**src/rtl/step_ctrl_pkg.sv**
```systemverilog
// Shared types and default constants for the step controller.
package step_ctrl_pkg;

    typedef enum logic [1:0] {
        IDLE   = 2'b00,
        RUN    = 2'b01,
        HALTED = 2'b10
    } state_e;

    localparam int unsigned DEF_DEBOUNCE_CYCLES = 1_000_000;
    localparam int unsigned DEF_RUN_DIV         = 25_000_000;
    localparam int unsigned DEF_CNT_W           = 16;

    // Bits needed to count 0..n-1, never less than one.
    function automatic int unsigned cnt_width(input int unsigned n);
        return (n > 1) ? $clog2(n) : 1;
    endfunction

endpackage

```
**src/rtl/step_controller_debouncer.sv**
```systemverilog
// Two-flop synchronizer followed by a stable-count debouncer.
module debouncer
    import step_ctrl_pkg::*;
#(
    parameter int unsigned DEBOUNCE_CYCLES = DEF_DEBOUNCE_CYCLES,
    parameter logic        RST_VAL         = 1'b0
) (
    input  logic clk,
    input  logic rst_n,
    input  logic din,
    output logic dout
);

    localparam int unsigned     CW   = cnt_width(DEBOUNCE_CYCLES);
    localparam logic [CW-1:0]   LAST = CW'(DEBOUNCE_CYCLES - 1);

    logic          sync1_q;
    logic          sync2_q;
    logic          db_q;
    logic          db_d;
    logic [CW-1:0] cnt_q;
    logic [CW-1:0] cnt_d;

    // Any cycle that agrees with the accepted value restarts the count.
    always_comb begin
        db_d  = db_q;
        cnt_d = '0;
        if (sync2_q != db_q) begin
            if (cnt_q == LAST) begin
                db_d = sync2_q;
            end else begin
                cnt_d = cnt_q + CW'(1);
            end
        end
    end

    always_ff @(posedge clk or negedge rst_n) begin
        if (!rst_n) begin
            sync1_q <= RST_VAL;
            sync2_q <= RST_VAL;
            db_q    <= RST_VAL;
            cnt_q   <= '0;
        end else begin
            sync1_q <= din;
            sync2_q <= sync1_q;
            db_q    <= db_d;
            cnt_q   <= cnt_d;
        end
    end

    assign dout = db_q;

endmodule

```
**src/rtl/step_controller.sv**
```systemverilog
// Clock-enable generator for the datapath PC: single-step on key press,
// periodic auto-run, sticky halt, and a running step counter.
module step_controller
    import step_ctrl_pkg::*;
#(
    parameter int unsigned DEBOUNCE_CYCLES = DEF_DEBOUNCE_CYCLES,
    parameter int unsigned RUN_DIV         = DEF_RUN_DIV,
    parameter int unsigned CNT_W           = DEF_CNT_W
) (
    input  logic             clk,
    input  logic             reset,
    input  logic             key_step,
    input  logic             sw_run,
    input  logic             halt,
    output logic             step_en,
    output logic             running,
    output logic             halted,
    output logic [CNT_W-1:0] step_count
);

    localparam int unsigned   TW        = cnt_width(RUN_DIV);
    localparam logic [TW-1:0] TICK_LAST = TW'(RUN_DIV - 1);

    logic             key_db;
    logic             run_on;
    logic             key_prev_q;
    logic             press;
    state_e           state_q;
    state_e           state_d;
    logic [TW-1:0]    tick_q;
    logic [TW-1:0]    tick_d;
    logic             step_en_q;
    logic             step_en_d;
    logic             running_q;
    logic             running_d;
    logic             halted_q;
    logic             halted_d;
    logic [CNT_W-1:0] count_q;
    logic [CNT_W-1:0] count_d;

    debouncer #(
        .DEBOUNCE_CYCLES (DEBOUNCE_CYCLES),
        .RST_VAL         (1'b1)
    ) u_key_db (
        .clk   (clk),
        .rst_n (reset),
        .din   (key_step),
        .dout  (key_db)
    );

    debouncer #(
        .DEBOUNCE_CYCLES (DEBOUNCE_CYCLES),
        .RST_VAL         (1'b0)
    ) u_run_db (
        .clk   (clk),
        .rst_n (reset),
        .din   (sw_run),
        .dout  (run_on)
    );

    // Falling edge of the debounced, active-low key.
    assign press = key_prev_q & ~key_db;

    always_comb begin
        state_d   = state_q;
        tick_d    = tick_q;
        step_en_d = 1'b0;
        case (state_q)
            IDLE: begin
                if (halt) begin
                    state_d = HALTED;
                end else begin
                    if (press) begin
                        step_en_d = 1'b1;
                    end
                    if (run_on) begin
                        state_d = RUN;
                        tick_d  = '0;
                    end
                end
            end
            RUN: begin
                if (halt) begin
                    state_d = HALTED;
                    tick_d  = '0;
                end else if (!run_on) begin
                    state_d = IDLE;
                    tick_d  = '0;
                end else if (tick_q == TICK_LAST) begin
                    step_en_d = 1'b1;
                    tick_d    = '0;
                end else begin
                    tick_d = tick_q + TW'(1);
                end
            end
            HALTED: begin
                state_d = HALTED;
            end
            default: begin
                state_d = IDLE;
                tick_d  = '0;
            end
        endcase
        running_d = (state_d == RUN);
        halted_d  = (state_d == HALTED);
        count_d   = count_q + CNT_W'(step_en_d);
    end

    always_ff @(posedge clk or negedge reset) begin
        if (!reset) begin
            key_prev_q <= 1'b1;
            state_q    <= IDLE;
            tick_q     <= '0;
            step_en_q  <= 1'b0;
            running_q  <= 1'b0;
            halted_q   <= 1'b0;
            count_q    <= '0;
        end else begin
            key_prev_q <= key_db;
            state_q    <= state_d;
            tick_q     <= tick_d;
            step_en_q  <= step_en_d;
            running_q  <= running_d;
            halted_q   <= halted_d;
            count_q    <= count_d;
        end
    end

    assign step_en    = step_en_q;
    assign running    = running_q;
    assign halted     = halted_q;
    assign step_count = count_q;

endmodule

```
**config.mk**
```make
export PLATFORM = ihp-sg13g2
export DESIGN_NAME = step_controller
export DESIGN_NICKNAME = d
export VERILOG_FILES = /design/src/rtl/step_ctrl_pkg.sv /design/src/rtl/step_controller_debouncer.sv /design/src/rtl/step_controller.sv
export SDC_FILE = /design/constraint.sdc
export NUM_CORES = 1
export LEC_CHECK = 0
export ABC_AREA = 0
export ABC_CLOCK_PERIOD_IN_PS = 1200
export CORE_MARGIN = 20
export CORE_UTILIZATION = 56
export CTS_CLUSTER_DIAMETER = 200
export DETAILED_ROUTE_END_ITERATION = 12
export DONT_BUFFER_PORTS = 1
export PLACE_DENSITY = 0.78
export SETUP_SLACK_MARGIN = 0.15
export SYNTH_ARGS = -nofsm -noshare
export SYNTH_HDL_FRONTEND = slang
export SYNTH_SLANG_ARGS = --single-unit
```
**constraint.sdc**
```tcl
create_clock -name clk -period 1.2 [get_ports clk]
set_input_delay 0.12 -clock clk [delete_from_list [all_inputs] [get_ports clk]]
set_output_delay 0.12 -clock clk [all_outputs]
set_load 0.005 [all_outputs]
```
; Word level (Yosys, flattened, before mapping)
; Index checks and enable logic that the tools add are counted.
[word_totals]
in_bits = 5
register_bits = 93
[op_classes]
eq_ne = 11
bitwise = 3
muxes = 21
n_reduce_logical = 4
addsub = 4
[ops]
columns = cell, n
row1 = two-way mux 25 bit, 5
row2 = two-way mux 20 bit, 4
row3 = case mux 25 bit (3 select lines), 1
row4 = adder 20 x 1 -> 20 bit (second input constant), 2
row5 = == test 20 bit (second input constant), 2
row6 = adder 25 x 1 -> 25 bit (second input constant), 1
row7 = == test 25 bit (second input constant), 1
row8 = adder 16 x 1 -> 16 bit, 1
row9 = two-way mux 2 bit, 4
row10 = case mux 2 bit (3 select lines), 1
row11 = two-way mux 1 bit, 5
row12 = == test 2 x 1 -> 1 bit (second input constant), 2
row13 = == test 2 bit (second input constant), 2
row14 = AND reduction 2 bit, 2
row15 = AND reduction 3 bit, 1
row16 = logical NOT 2 bit, 1
row17 = inequality test 1 bit, 2
row18 = inequality test 2 x 1 -> 1 bit (second input constant), 1
row19 = inequality test 2 bit (second input constant), 1
row20 = NOT 1 bit, 2
row21 = case mux 1 bit (2 select lines), 1
row22 = AND 1 bit, 1

; Logic depth before layout (Yosys ltp)
; Gate-level depths: netlist of run 1.
[logic_depth]
depth_word = 6
mapped_depth = 9
ltp_nobuf = 5

; Hierarchy
; A second synthesis of run 1 with hierarchy kept.
[unflattened]
cells_unflattened = 466
hier_area_um2 = 8228.2
[modules_own_cells]
columns = mod, seq_area_each_um2, area_per_inst_um2, n_inst, cells_each
row1 = step_controller, 2204.5, 4182.1, 1, 243
row2 = debouncer at u_run_db, 1126.7, 2035.8, 1, 112
row3 = debouncer at u_key_db, 1126.7, 2010.4, 1, 111

; Worst setup path before layout of run 1
; Ideal clock, no wire load.
[synth_timing]
path_kind = reg2reg
from = register tick_q[9]
to = register count_q[15] (netlist: step_count[15])
arrival_time_ns = 1.180
required_time_ns = 1.077
period_less_slack_ns = 1.303
n_path_buf = 3
path_stages_with_launch = 9
slack_ns = -0.103
cell_sequence = dfrbpq_1 buf_2 or4_1 nor4_1 nand4_1 buf_2 buf_4 a21oi_1 xor2_1
[synth_between]
elab_chain_len = 6
[synth_lines]
columns = item, line
row1 = start: declaration, step_controller.sv:30  ; logic [TW-1:0] tick_q;
row2 = start signal: assignment, step_controller.sv:121  ; tick_q <= tick_d;
row3 = == test 25 bit, step_controller.sv:89  ; end else if (tick_q == TICK_LAST) begin
row4 = two-way mux 1 bit, step_controller.sv:89
row5 = two-way mux 1 bit, step_controller.sv:86  ; end else if (!run_on) begin
row6 = two-way mux 1 bit, step_controller.sv:83  ; if (halt) begin
row7 = case mux 1 bit (2 select lines), step_controller.sv:68  ; case (state_q)
row8 = adder 16 x 1 -> 16 bit, step_controller.sv:106  ; count_d = count_q + CNT_W'(step_en_d);
row9 = net count_d[15], step_controller.sv:39  ; logic [CNT_W-1:0] count_d;
row10 = end signal: assignment, step_controller.sv:125  ; count_q <= count_d;
row11 = end: declaration, step_controller.sv:38  ; logic [CNT_W-1:0] count_q;
; The timed path passes the listed nets, and every way through them passes these cells.
; A chain may end at the register's enable or synchronous reset.

; Worst setup path after layout of run 1
[layout_timing]
from = register tick_q[2]
to = register tick_q[12]
[layout_between]
elab_chain_len = 5
elab_cells_between_ends = 6
classes_between = add/sub (1) / eq/ne (1) / mux (4)
[layout_lines]
columns = item, line
row1 = adder 25 x 1 -> 25 bit / == test 25 bit (equally long branches), "step_controller.sv:93, step_controller.sv:89"
row2 = two-way mux 25 bit (*), step_controller.sv:89
row3 = two-way mux 25 bit (*), step_controller.sv:86
row4 = two-way mux 25 bit (*), step_controller.sv:83
row5 = case mux 25 bit (3 select lines) (*), step_controller.sv:68
; Mark *: on every way between the ends. The rest lies on a longest branch, timed or not.

==> results.toml, run 1 <==
[outcome]
status = "finished, violations left"
failed_checks = "hold timing, fanout limit, setup timing"

[clocking]
cts_tree = "done"
clock_latency_ns = 0.33
clock-sinks = 91
hold_buffers = 3
path_clk_slew_ns = 0.04
numCtsBuffers = 17
cts_root_buffer = "buf_4"
cts.path.max_buffers = 2
htree_levels = 4

[yosys]
synth.distinct_cells = 30
ys.flop_type = "dfrbpq_1"
syn_area_per_cell_um2 = 17.6
yosysTopAreaCell = "dfrbpq_1"
synth_top_cell_area_share = 0.531
yosysWarnings = 1
synth_seq_area_share = 0.531
ys_ff_latch = 91
yosysMostFrequentCell = "dfrbpq_1"
syn_nets = 483
synth_common_cells = "dfrbpq_1, nor2_1, xor2_1, nand3_1, nand2_1"
netlist_area_um2 = 8400
synth_cells = 478
synth_area_leaders = "dfrbpq_1, xor2_1, xnor2_1, nor2_1, nand3_1"

[worst_setup_path]
critPathArrivalTime_ns = 1.52
crit_chain = "nand4_1 > buf_2 > nor4_2 > buf_1 > a21o_2 > buf_2 > buf_8 > o21ai_1 > a21o_1"
startpoint_type = "flip-flop"
crit_path_frequent_cell = "buf_2"
end_kind = "flip-flop"
r2r_slack_ns = -0.1
slowest_stage = "dfrbpq_1"
crit_fanout = 5
cp.required_ns = 1.42
critPathKind = "reg -> reg"
crit_path_max_incr_delay_ns = 0.19

[pwr]
leakage_nw = 316
power_mw = 6.02
peakVddDrop_mv = 8.85
power.density_nw_per_um2 = 579

[floorplanning]
initial_core_util = 0.588
io-pin-count = 24
placementRows = 31
dieArea_um2 = 26400
die_h_um = 162
nWellTaps = 0
coreArea_um2 = 14300
die_w_um = 162

[finish]
antenna_cells = 0
layout.nets = 632
drive_gt1_frac = 0.218
synthToLayoutAreaGrowth_pct = 23.9

[global_routing]
antenna_found_initial = 0
grt_use_total = 0.0735
gr-total-overflow = 0
grt_pass1_vias = 3805
grt_pass1_wl_um = 23200
grt_max_degree = 92

[place]
io_buffers = 0
dp_hpwl_um = 9180
gp_congestion = 0.472

[sta]
rsz0062_at_grt = "yes"
finalCritPeriodShare = 1.08
clock_skew_ns = 0.00483
tns_ns = -1.27
slew_violations = 0
worst_pin_slew_ns = 0.412
finalHoldViolations = 91
setup_viol = 29
relSlewSlack = 0.836
worst_hold_slack_ns = -0.107
drv_fanout = 1
timing.final.ws_setup_ns = -0.0997
clock.fmax_ghz = 0.769
min_period_ns = 1.30

[routing]
drc = 0
drtPass1Iterations = 4
vias = 3900
ant_nets = 0
drt-initial-drc-count = 223
viasPerCell = 6.11
drt_wl_total_um = 14500
wl_per_cell_um = 22.7

[worst_hold_path]
hp-class = "in -> async"

[run]
maxCapViolCount = 0
[worst max-delay path, delay by kind of cell, from the launching register on]
family	cells	cell delay [ns]
simple gates	2	0.25
flops	1	0.19
buf+inv	4	0.42
compound gates	3	0.34
[registers in the layout, summed over array words and instances (netlist names), 16 cells and up]
signal          cells
tick_q             25
step_count         16
u_run_db.cnt_q     20
u_key_db.cnt_q     20
[where the power goes]
group / switching (mW) / total, mW / internal (mW)
Sequential: 0.00888 / 4.10 / 4.09
Clock: 0.784 / 1.88 / 1.09
Combinational: 0.0282 / 0.0510 / 0.0227
Total: 0.821 / 6.02 / 5.20
[metrics by stage]
stage	worst slack, ns	cells	area (µm²)	util
6_report	-0.0997	638	10400	0.729
3_3_place_gp	-0.0436	535	8880	0.622
2_1_floorplan	-0.0470	478	8560	-
4_1_cts	-0.0336	612	10000	0.703
3_5_place_dp	-0.0786	535	8880	0.622
5_1_grt	-0.173	638	10400	0.729
[layout make-up]
cell class,count,area (µm²)
fill,583,3880
sequential,91,4500
inverter,22,120
clock buffer,25,450
multi-input combinational,330,3780
timing repair buffer,165,1530
clock inverter,5,27.2
[kinds of logic after synthesis]
| logic type | synth area share |
|---|---|
| mux | 0.00864 |
| buf+inv | 0.0527 |
| xor+xnor | 0.112 |
| compound gates | 0.0639 |
| flops | 0.531 |
| simple gates | 0.232 |
[metal layers]
| layer | part of all wire | wire [µm] | track usage | up-vias |
|---|---|---|---|---|
| Metal5 | 0 | 0 | 0 | - |
| Metal3 | 0.38 | 5500 | 0.102 | 129 |
| Metal4 | 0.044 | 637 | 0 | 0 |
| Metal2 | 0.58 | 8330 | 0.205 | 1756 |
| Metal1 | - | - | - | 2015 |
[cells in the final DEF (no fill, tap or decap), types with 11 or more instances in the layout]
master,Yosys,layout
nand2_2,1,11
nand4_1,25,25
dfrbpq_1,91,69
xnor2_1,27,27
dfrbpq_2,0,22
o21ai_1,25,25
nand3_1,34,34
nor4_2,4,13
buf_2,8,26
inv_1,22,27
nor2_1,50,41
xor2_1,38,38
a21oi_2,0,12
buf_8,2,25
nand2_1,32,22
buf_1,22,128
[final timing paths]
check / cells after the start / end / from
setup / recovery: 9 / tick_q[12]$_DFFE_PN0P_ / tick_q[2]$_DFFE_PN0P_
hold / removal: 0 / u_key_db.cnt_q[2]$_DFF_PN0_ / reset
setup reg to reg: 9 / tick_q[12]$_DFFE_PN0P_ / tick_q[2]$_DFFE_PN0P_
hold reg to reg: 0 / u_run_db.sync2_q$_DFF_PN0_ / u_run_db.sync1_q$_DFF_PN0_
max in group asynchronous: 0 / u_run_db.cnt_q[12]$_DFF_PN0_ / reset
min in group clk: 5 / step_count[0]$_DFF_PN0_ / halt
[what timing repair did]
action / CTS / global route
setup endpoints to repair: 61 / 68
pin swaps: 50 / 47
gates resized for setup: 57 / 39
setup buffers: 44 / 26
hold endpoints to repair: 94 / 91
Power figures use the tool's default switching activity.
==> run 2: changes to the inputs <==
--- a/config.mk
+++ b/config.mk
@@ -13,7 +13,7 @@
 export DETAILED_ROUTE_END_ITERATION = 12
 export DONT_BUFFER_PORTS = 1
 export PLACE_DENSITY = 0.78
-export SETUP_SLACK_MARGIN = 0.15
+export SETUP_SLACK_MARGIN = 0.02
 export SYNTH_ARGS = -nofsm -noshare
 export SYNTH_HDL_FRONTEND = slang
 export SYNTH_SLANG_ARGS = --single-unit
==> results.toml, run 2 (synthesized netlist as in run 1, its figures left out) <==
[sta]
slew_violations = 0
min_period_ns = 1.30
worst_pin_slew_ns = 0.396
drv_fanout = 3
rsz0062_at_grt = "yes"
clock_skew_ns = 0.00333
finalCritPeriodShare = 1.09
finalHoldViolations = 0
clock.fmax_ghz = 0.767
timing.final.ws_setup_ns = -0.103
setup_viol = 30
relSlewSlack = 0.842

[clocking]
clock-sinks = 91
htree_levels = 4
path_clk_slew_ns = 0.03
cts_tree = "done"
cts_root_buffer = "buf_4"
clock_latency_ns = 0.34
cts.path.max_buffers = 2
numCtsBuffers = 17

[finish]
final_core_util = 0.700
final_common_cell = "buf_1"
final_cell_mix = "buf_1, dfrbpq_1, nor2_1"
fill_cells = 620
seqCellArea_um2 = 4480
largest_register = "tick_q"
drive_gt1_frac = 0.179
stdcell_count = 599
synthToLayoutAreaGrowth_pct = 19.1
antenna_cells = 0
multiInputGateArea_um2 = 3670
largestRegisters = "tick_q (25), u_key_db.cnt_q (20), u_run_db.cnt_q (20)"
layout.nets = 601
largest_register_ffs = 25

[worst_setup_path]
critical_path.top_delay_family = "simple AND/OR/NAND/NOR gates"
startpoint_type = "flip-flop"
critPathArrivalTime_ns = 1.52
crit_path_max_incr_delay_ns = 0.20
slowest_stage = "nand4_1"
end_kind = "flip-flop"
path_buf_inv = 3
cp.required_ns = 1.42
crit_fanout = 8
crit_path_frequent_cell = "buf_1"
critPathKind = "reg -> reg"
crit_chain = "nand4_1 > nor4_2 > buf_1 > buf_1 > a21o_2 > buf_8 > o21ai_1 > a21o_1"

[floorplanning]
die_h_um = 162
nWellTaps = 0
coreArea_um2 = 14300
io-pin-count = 24
initial_core_util = 0.588
placementRows = 31
die_w_um = 162
dieArea_um2 = 26400

[routing]
drtPass1Iterations = 4
metal3WireLength_um = 5420
ant_nets = 0
wl_metal2_um = 8200
viasPerCell = 6.30
vias = 3772
drc = 0
dr_wl_metal4_um = 570
wl_per_cell_um = 23.7
drt_wl_total_um = 14200
drt-initial-drc-count = 282

[place]
dp.cells = 540
dp_hpwl_um = 9360
place_ws_ns = -0.112
gp_congestion = 0.477
io_buffers = 0

[pwr]
power_mw = 5.96
sequentialPowerShare = 0.686
internal_power_mw = 5.15
sw_frac_of_total = 0.137
switching_power_uw = 819
clkPwrFrac = 0.295
power.density_nw_per_um2 = 596
comb_power_share = 0.019
peakVddDrop_mv = 9.19
leakage_nw = 335

[global_routing]
grt_pass1_vias = 3781
antenna_found_initial = 0
grt_use_total = 0.0727
gr-total-overflow = 0
grt_max_degree = 92
grt_pass1_wl_um = 22500

[outcome]
status = "finished, violations left"
failed_checks = "fanout limit, setup timing"

[worst_hold_path]
hp-class = "in -> reg"

[run]
maxCapViolCount = 0
## run 2: changes by cell type in the layout (fill, tap and decap cells not counted), sizes merged
cell         before  now
buf             187  147
dlygate4sd3       3    4
## run 2: cell type report
class	instances	share of cell area
Clock inverter	5	0.00272
Multi-Input combinational cell	330	0.367
Clock buffer	17	0.0392
Inverter	22	0.0120
Timing Repair Buffer	134	0.131
Sequential cell	91	0.448
## run 2: metal layers
metal / track usage / up-vias / share of wire
Metal1: - / 1961 / -
Metal2: 0.200 / 1705 / 0.58
Metal3: 0.101 / 106 / 0.38
Metal4: 0.00209 / 0 / 0.040
Metal5: 0 / - / 0
## run 2: tightest hold or removal path, cell delays in order
cell     delay, ns
nor2_2        0.05
nand3_1       0.06
nand2_2       0.07
xor2_1        0.06
## run 2: worst paths after layout
kind                            slack (ns)  cells past startpoint                            to                       start
worst max-delay path                 -0.10                      8        tick_q[16]$_DFFE_PN0P_       tick_q[2]$_DFFE_PN0P_
worst min-delay path                  0.05                      4       step_count[0]$_DFF_PN0_                        halt
worst max register to register       -0.10                      8        tick_q[16]$_DFFE_PN0P_       tick_q[2]$_DFFE_PN0P_
worst min register to register        0.20                      0    u_key_db.sync2_q$_DFF_PN1_  u_key_db.sync1_q$_DFF_PN1_
max in group asynchronous             0.54                      3          key_prev_q$_DFF_PN1_                       reset
min in group asynchronous             0.46                      2  u_key_db.cnt_q[14]$_DFF_PN0_                       reset
## run 2: per-stage QoR
stage          setup TNS [ns]  cell area [µm²]  hold slack [ns]
2_1_floorplan          -0.260             8540            0.152
3_3_place_gp           -0.810             8910            0.152
3_5_place_dp            -1.89             8910            0.153
4_1_cts                 -1.41             9700          -0.0921
5_1_grt                 -4.38            10000           0.0374
6_report                -1.91            10000           0.0486
## run 2: repair_timing
action | 4_1_cts | 5_1_grt
resized for setup | 31 | 38
pin swaps | 19 | 31
hold endpoints to repair | 94 | 56
cloned | 0 | 0
hold buffers | 3 | 3
endpoints found under the setup margin | 40 | 54
setup buffers | 22 | 14
## run 2: power groups by stage
stage               clock network (mW)  logic [mW]  registers [mW]
CTS                               1.80      0.0540            4.09
detailed placement                   0      0.0464            4.13
finish                            1.76       0.111            4.09
global route                      1.90       0.123            4.09
global placement                     0      0.0448            4.13
floorplan                            0      0.0291            4.14
==> run 3: changes to the inputs <==
==> constraint.sdc (replaced) <==
create_clock -name clk -period 1.2 [get_ports clk]
set_input_delay 0.12 -clock clk [delete_from_list [all_inputs] [get_ports clk]]
set_output_delay 0.12 -clock clk [all_outputs]
set_load 0.1 [all_outputs]
==> results.toml, run 3 (synthesized netlist as in run 1, its figures left out) <==
[outcome]
status = "finished, violations left"
failed_checks = "fanout limit, setup timing"

[worst_setup_path]
crit_fanout = 4
cp.required_ns = 1.42
critPathArrivalTime_ns = 1.50
end_kind = "flip-flop"
r2r_slack_ns = -0.08
critPathKind = "reg -> reg"
startpoint_type = "flip-flop"

[routing]
vias = 3839
wl_per_cell_um = 23.3
dr.max_layer_used = "Metal5"
wl_metal2_um = 8300
dr_wl_metal4_um = 564
ant_nets = 0
drt-initial-drc-count = 215
viasPerCell = 6.26
metal3WireLength_um = 5410
drtPass1Iterations = 4
drt_wl_total_um = 14300
drc = 0

[sta]
rsz0062_at_grt = "yes"
finalCritPeriodShare = 1.07
slew_violations = 0
tns_ns = -1.42
relSlewSlack = 0.811
finalHoldViolations = 0
drv_fanout = 3
min_period_ns = 1.28
worst_pin_slew_ns = 0.475
timing.final.ws_setup_ns = -0.0817
clock_skew_ns = 0.00489
setup_viol = 31
clock.fmax_ghz = 0.780

[global_routing]
grt_pass1_wl_um = 22200
gr-total-overflow = 0
grt_use_total = 0.0714
antenna_found_initial = 0
grt_max_degree = 92
grt_pass1_vias = 3708

[floorplanning]
initial_core_util = 0.588
io-pin-count = 24
coreArea_um2 = 14300
die_w_um = 162
die_h_um = 162
dieArea_um2 = 26400
nWellTaps = 0
placementRows = 31

[clocking]
clock-sinks = 91
clock_latency_ns = 0.34
htree_levels = 4
numCtsBuffers = 17
cts.path.max_buffers = 2
path_clk_slew_ns = 0.04
cts_tree = "done"
cts_root_buffer = "buf_4"

[finish]
final_cell_mix = "buf_1, dfrbpq_1, nor2_1"
stdcell_count = 613
layout.nets = 607
largestRegisters = "tick_q (25), u_key_db.cnt_q (20), u_run_db.cnt_q (20)"
antenna_cells = 0
synthToLayoutAreaGrowth_pct = 19.6
largest_register = "tick_q"
largest_register_ffs = 25
final_common_cell = "buf_1"
drive_gt1_frac = 0.181

[place]
dp.cells = 542
gp_congestion = 0.477
dp_hpwl_um = 9510
io_buffers = 0

[pwr]
peakVddDrop_mv = 8.44
power.density_nw_per_um2 = 602
leakage_nw = 331

[worst_hold_path]
hp-class = "in -> reg"

[run]
maxCapViolCount = 0
run 3: what timing repair did:
item                                    4_1_cts  5_1_grt
setup buffers                                 5       31
hold buffers                                  3        3
resized for setup                             7       38
hold endpoints to repair                     94       59
pin swaps                                     8       23
endpoints found under the setup margin       34       53
cloned                                        0        0
run 3: path summary, 6_finish.rpt:
check                                                 from                            to  cells after the start
worst max-delay path                 tick_q[9]$_DFFE_PN0P_        tick_q[24]$_DFFE_PN0P_                      9
worst min-delay path                                  halt             step_en$_DFF_PN0_                      4
worst max register to register       tick_q[9]$_DFFE_PN0P_        tick_q[24]$_DFFE_PN0P_                      9
worst min register to register  u_key_db.sync1_q$_DFF_PN1_    u_key_db.sync2_q$_DFF_PN1_                      0
max in group asynchronous                            reset              halted$_DFF_PN0_                      3
min in group asynchronous                            reset  u_run_db.cnt_q[14]$_DFF_PN0_                      2
run 3: cell type report:
type	count	area (µm²)
flip-flops and latches	91	4510
fillers	615	4240
multi-input cells	330	3680
repair buffers	140	1260
clock buffers	25	450
inverters	22	120
clock inverters	5	27.2
run 3: per-stage QoR:
stage | power [mW] | utilization | setup WS (ns) | cell area [µm²] | hold WS, ns
2_1_floorplan | 4.17 | - | -0.0841 | 8640 | 0.152
3_5_place_dp | 4.18 | 0.630 | -0.100 | 9000 | 0.153
6_report | 6.05 | 0.703 | -0.0817 | 10100 | 0.0718
3_3_place_gp | 4.17 | 0.630 | -0.0775 | 9000 | 0.153
4_1_cts | 6.03 | 0.672 | -0.0891 | 9600 | -0.110
5_1_grt | 6.22 | 0.703 | -0.205 | 10100 | 0.0729
run 3: power by group:
part	internal, mW	switching (mW)
sequential	4.09	0.0124
combinational	0.0341	0.0611
clock	1.09	0.764
run 3: worst max-delay path: stages (launching register included):
cell	delay [ns]
dfrbpq_2	0.19
buf_1	0.06
buf_2	0.07
nand3_1	0.14
buf_2	0.12
or4_1	0.18
buf_4	0.11
nor4_2	0.10
xnor2_1	0.12
o21ai_1	0.07
run 3: metal layers:
metal / GRT usage / vias to the layer above
Metal1: - / 1973
Metal2: 0.200 / 1755
Metal3: 0.0978 / 109
Metal4: 0.000869 / 2
Metal5: 0 / -
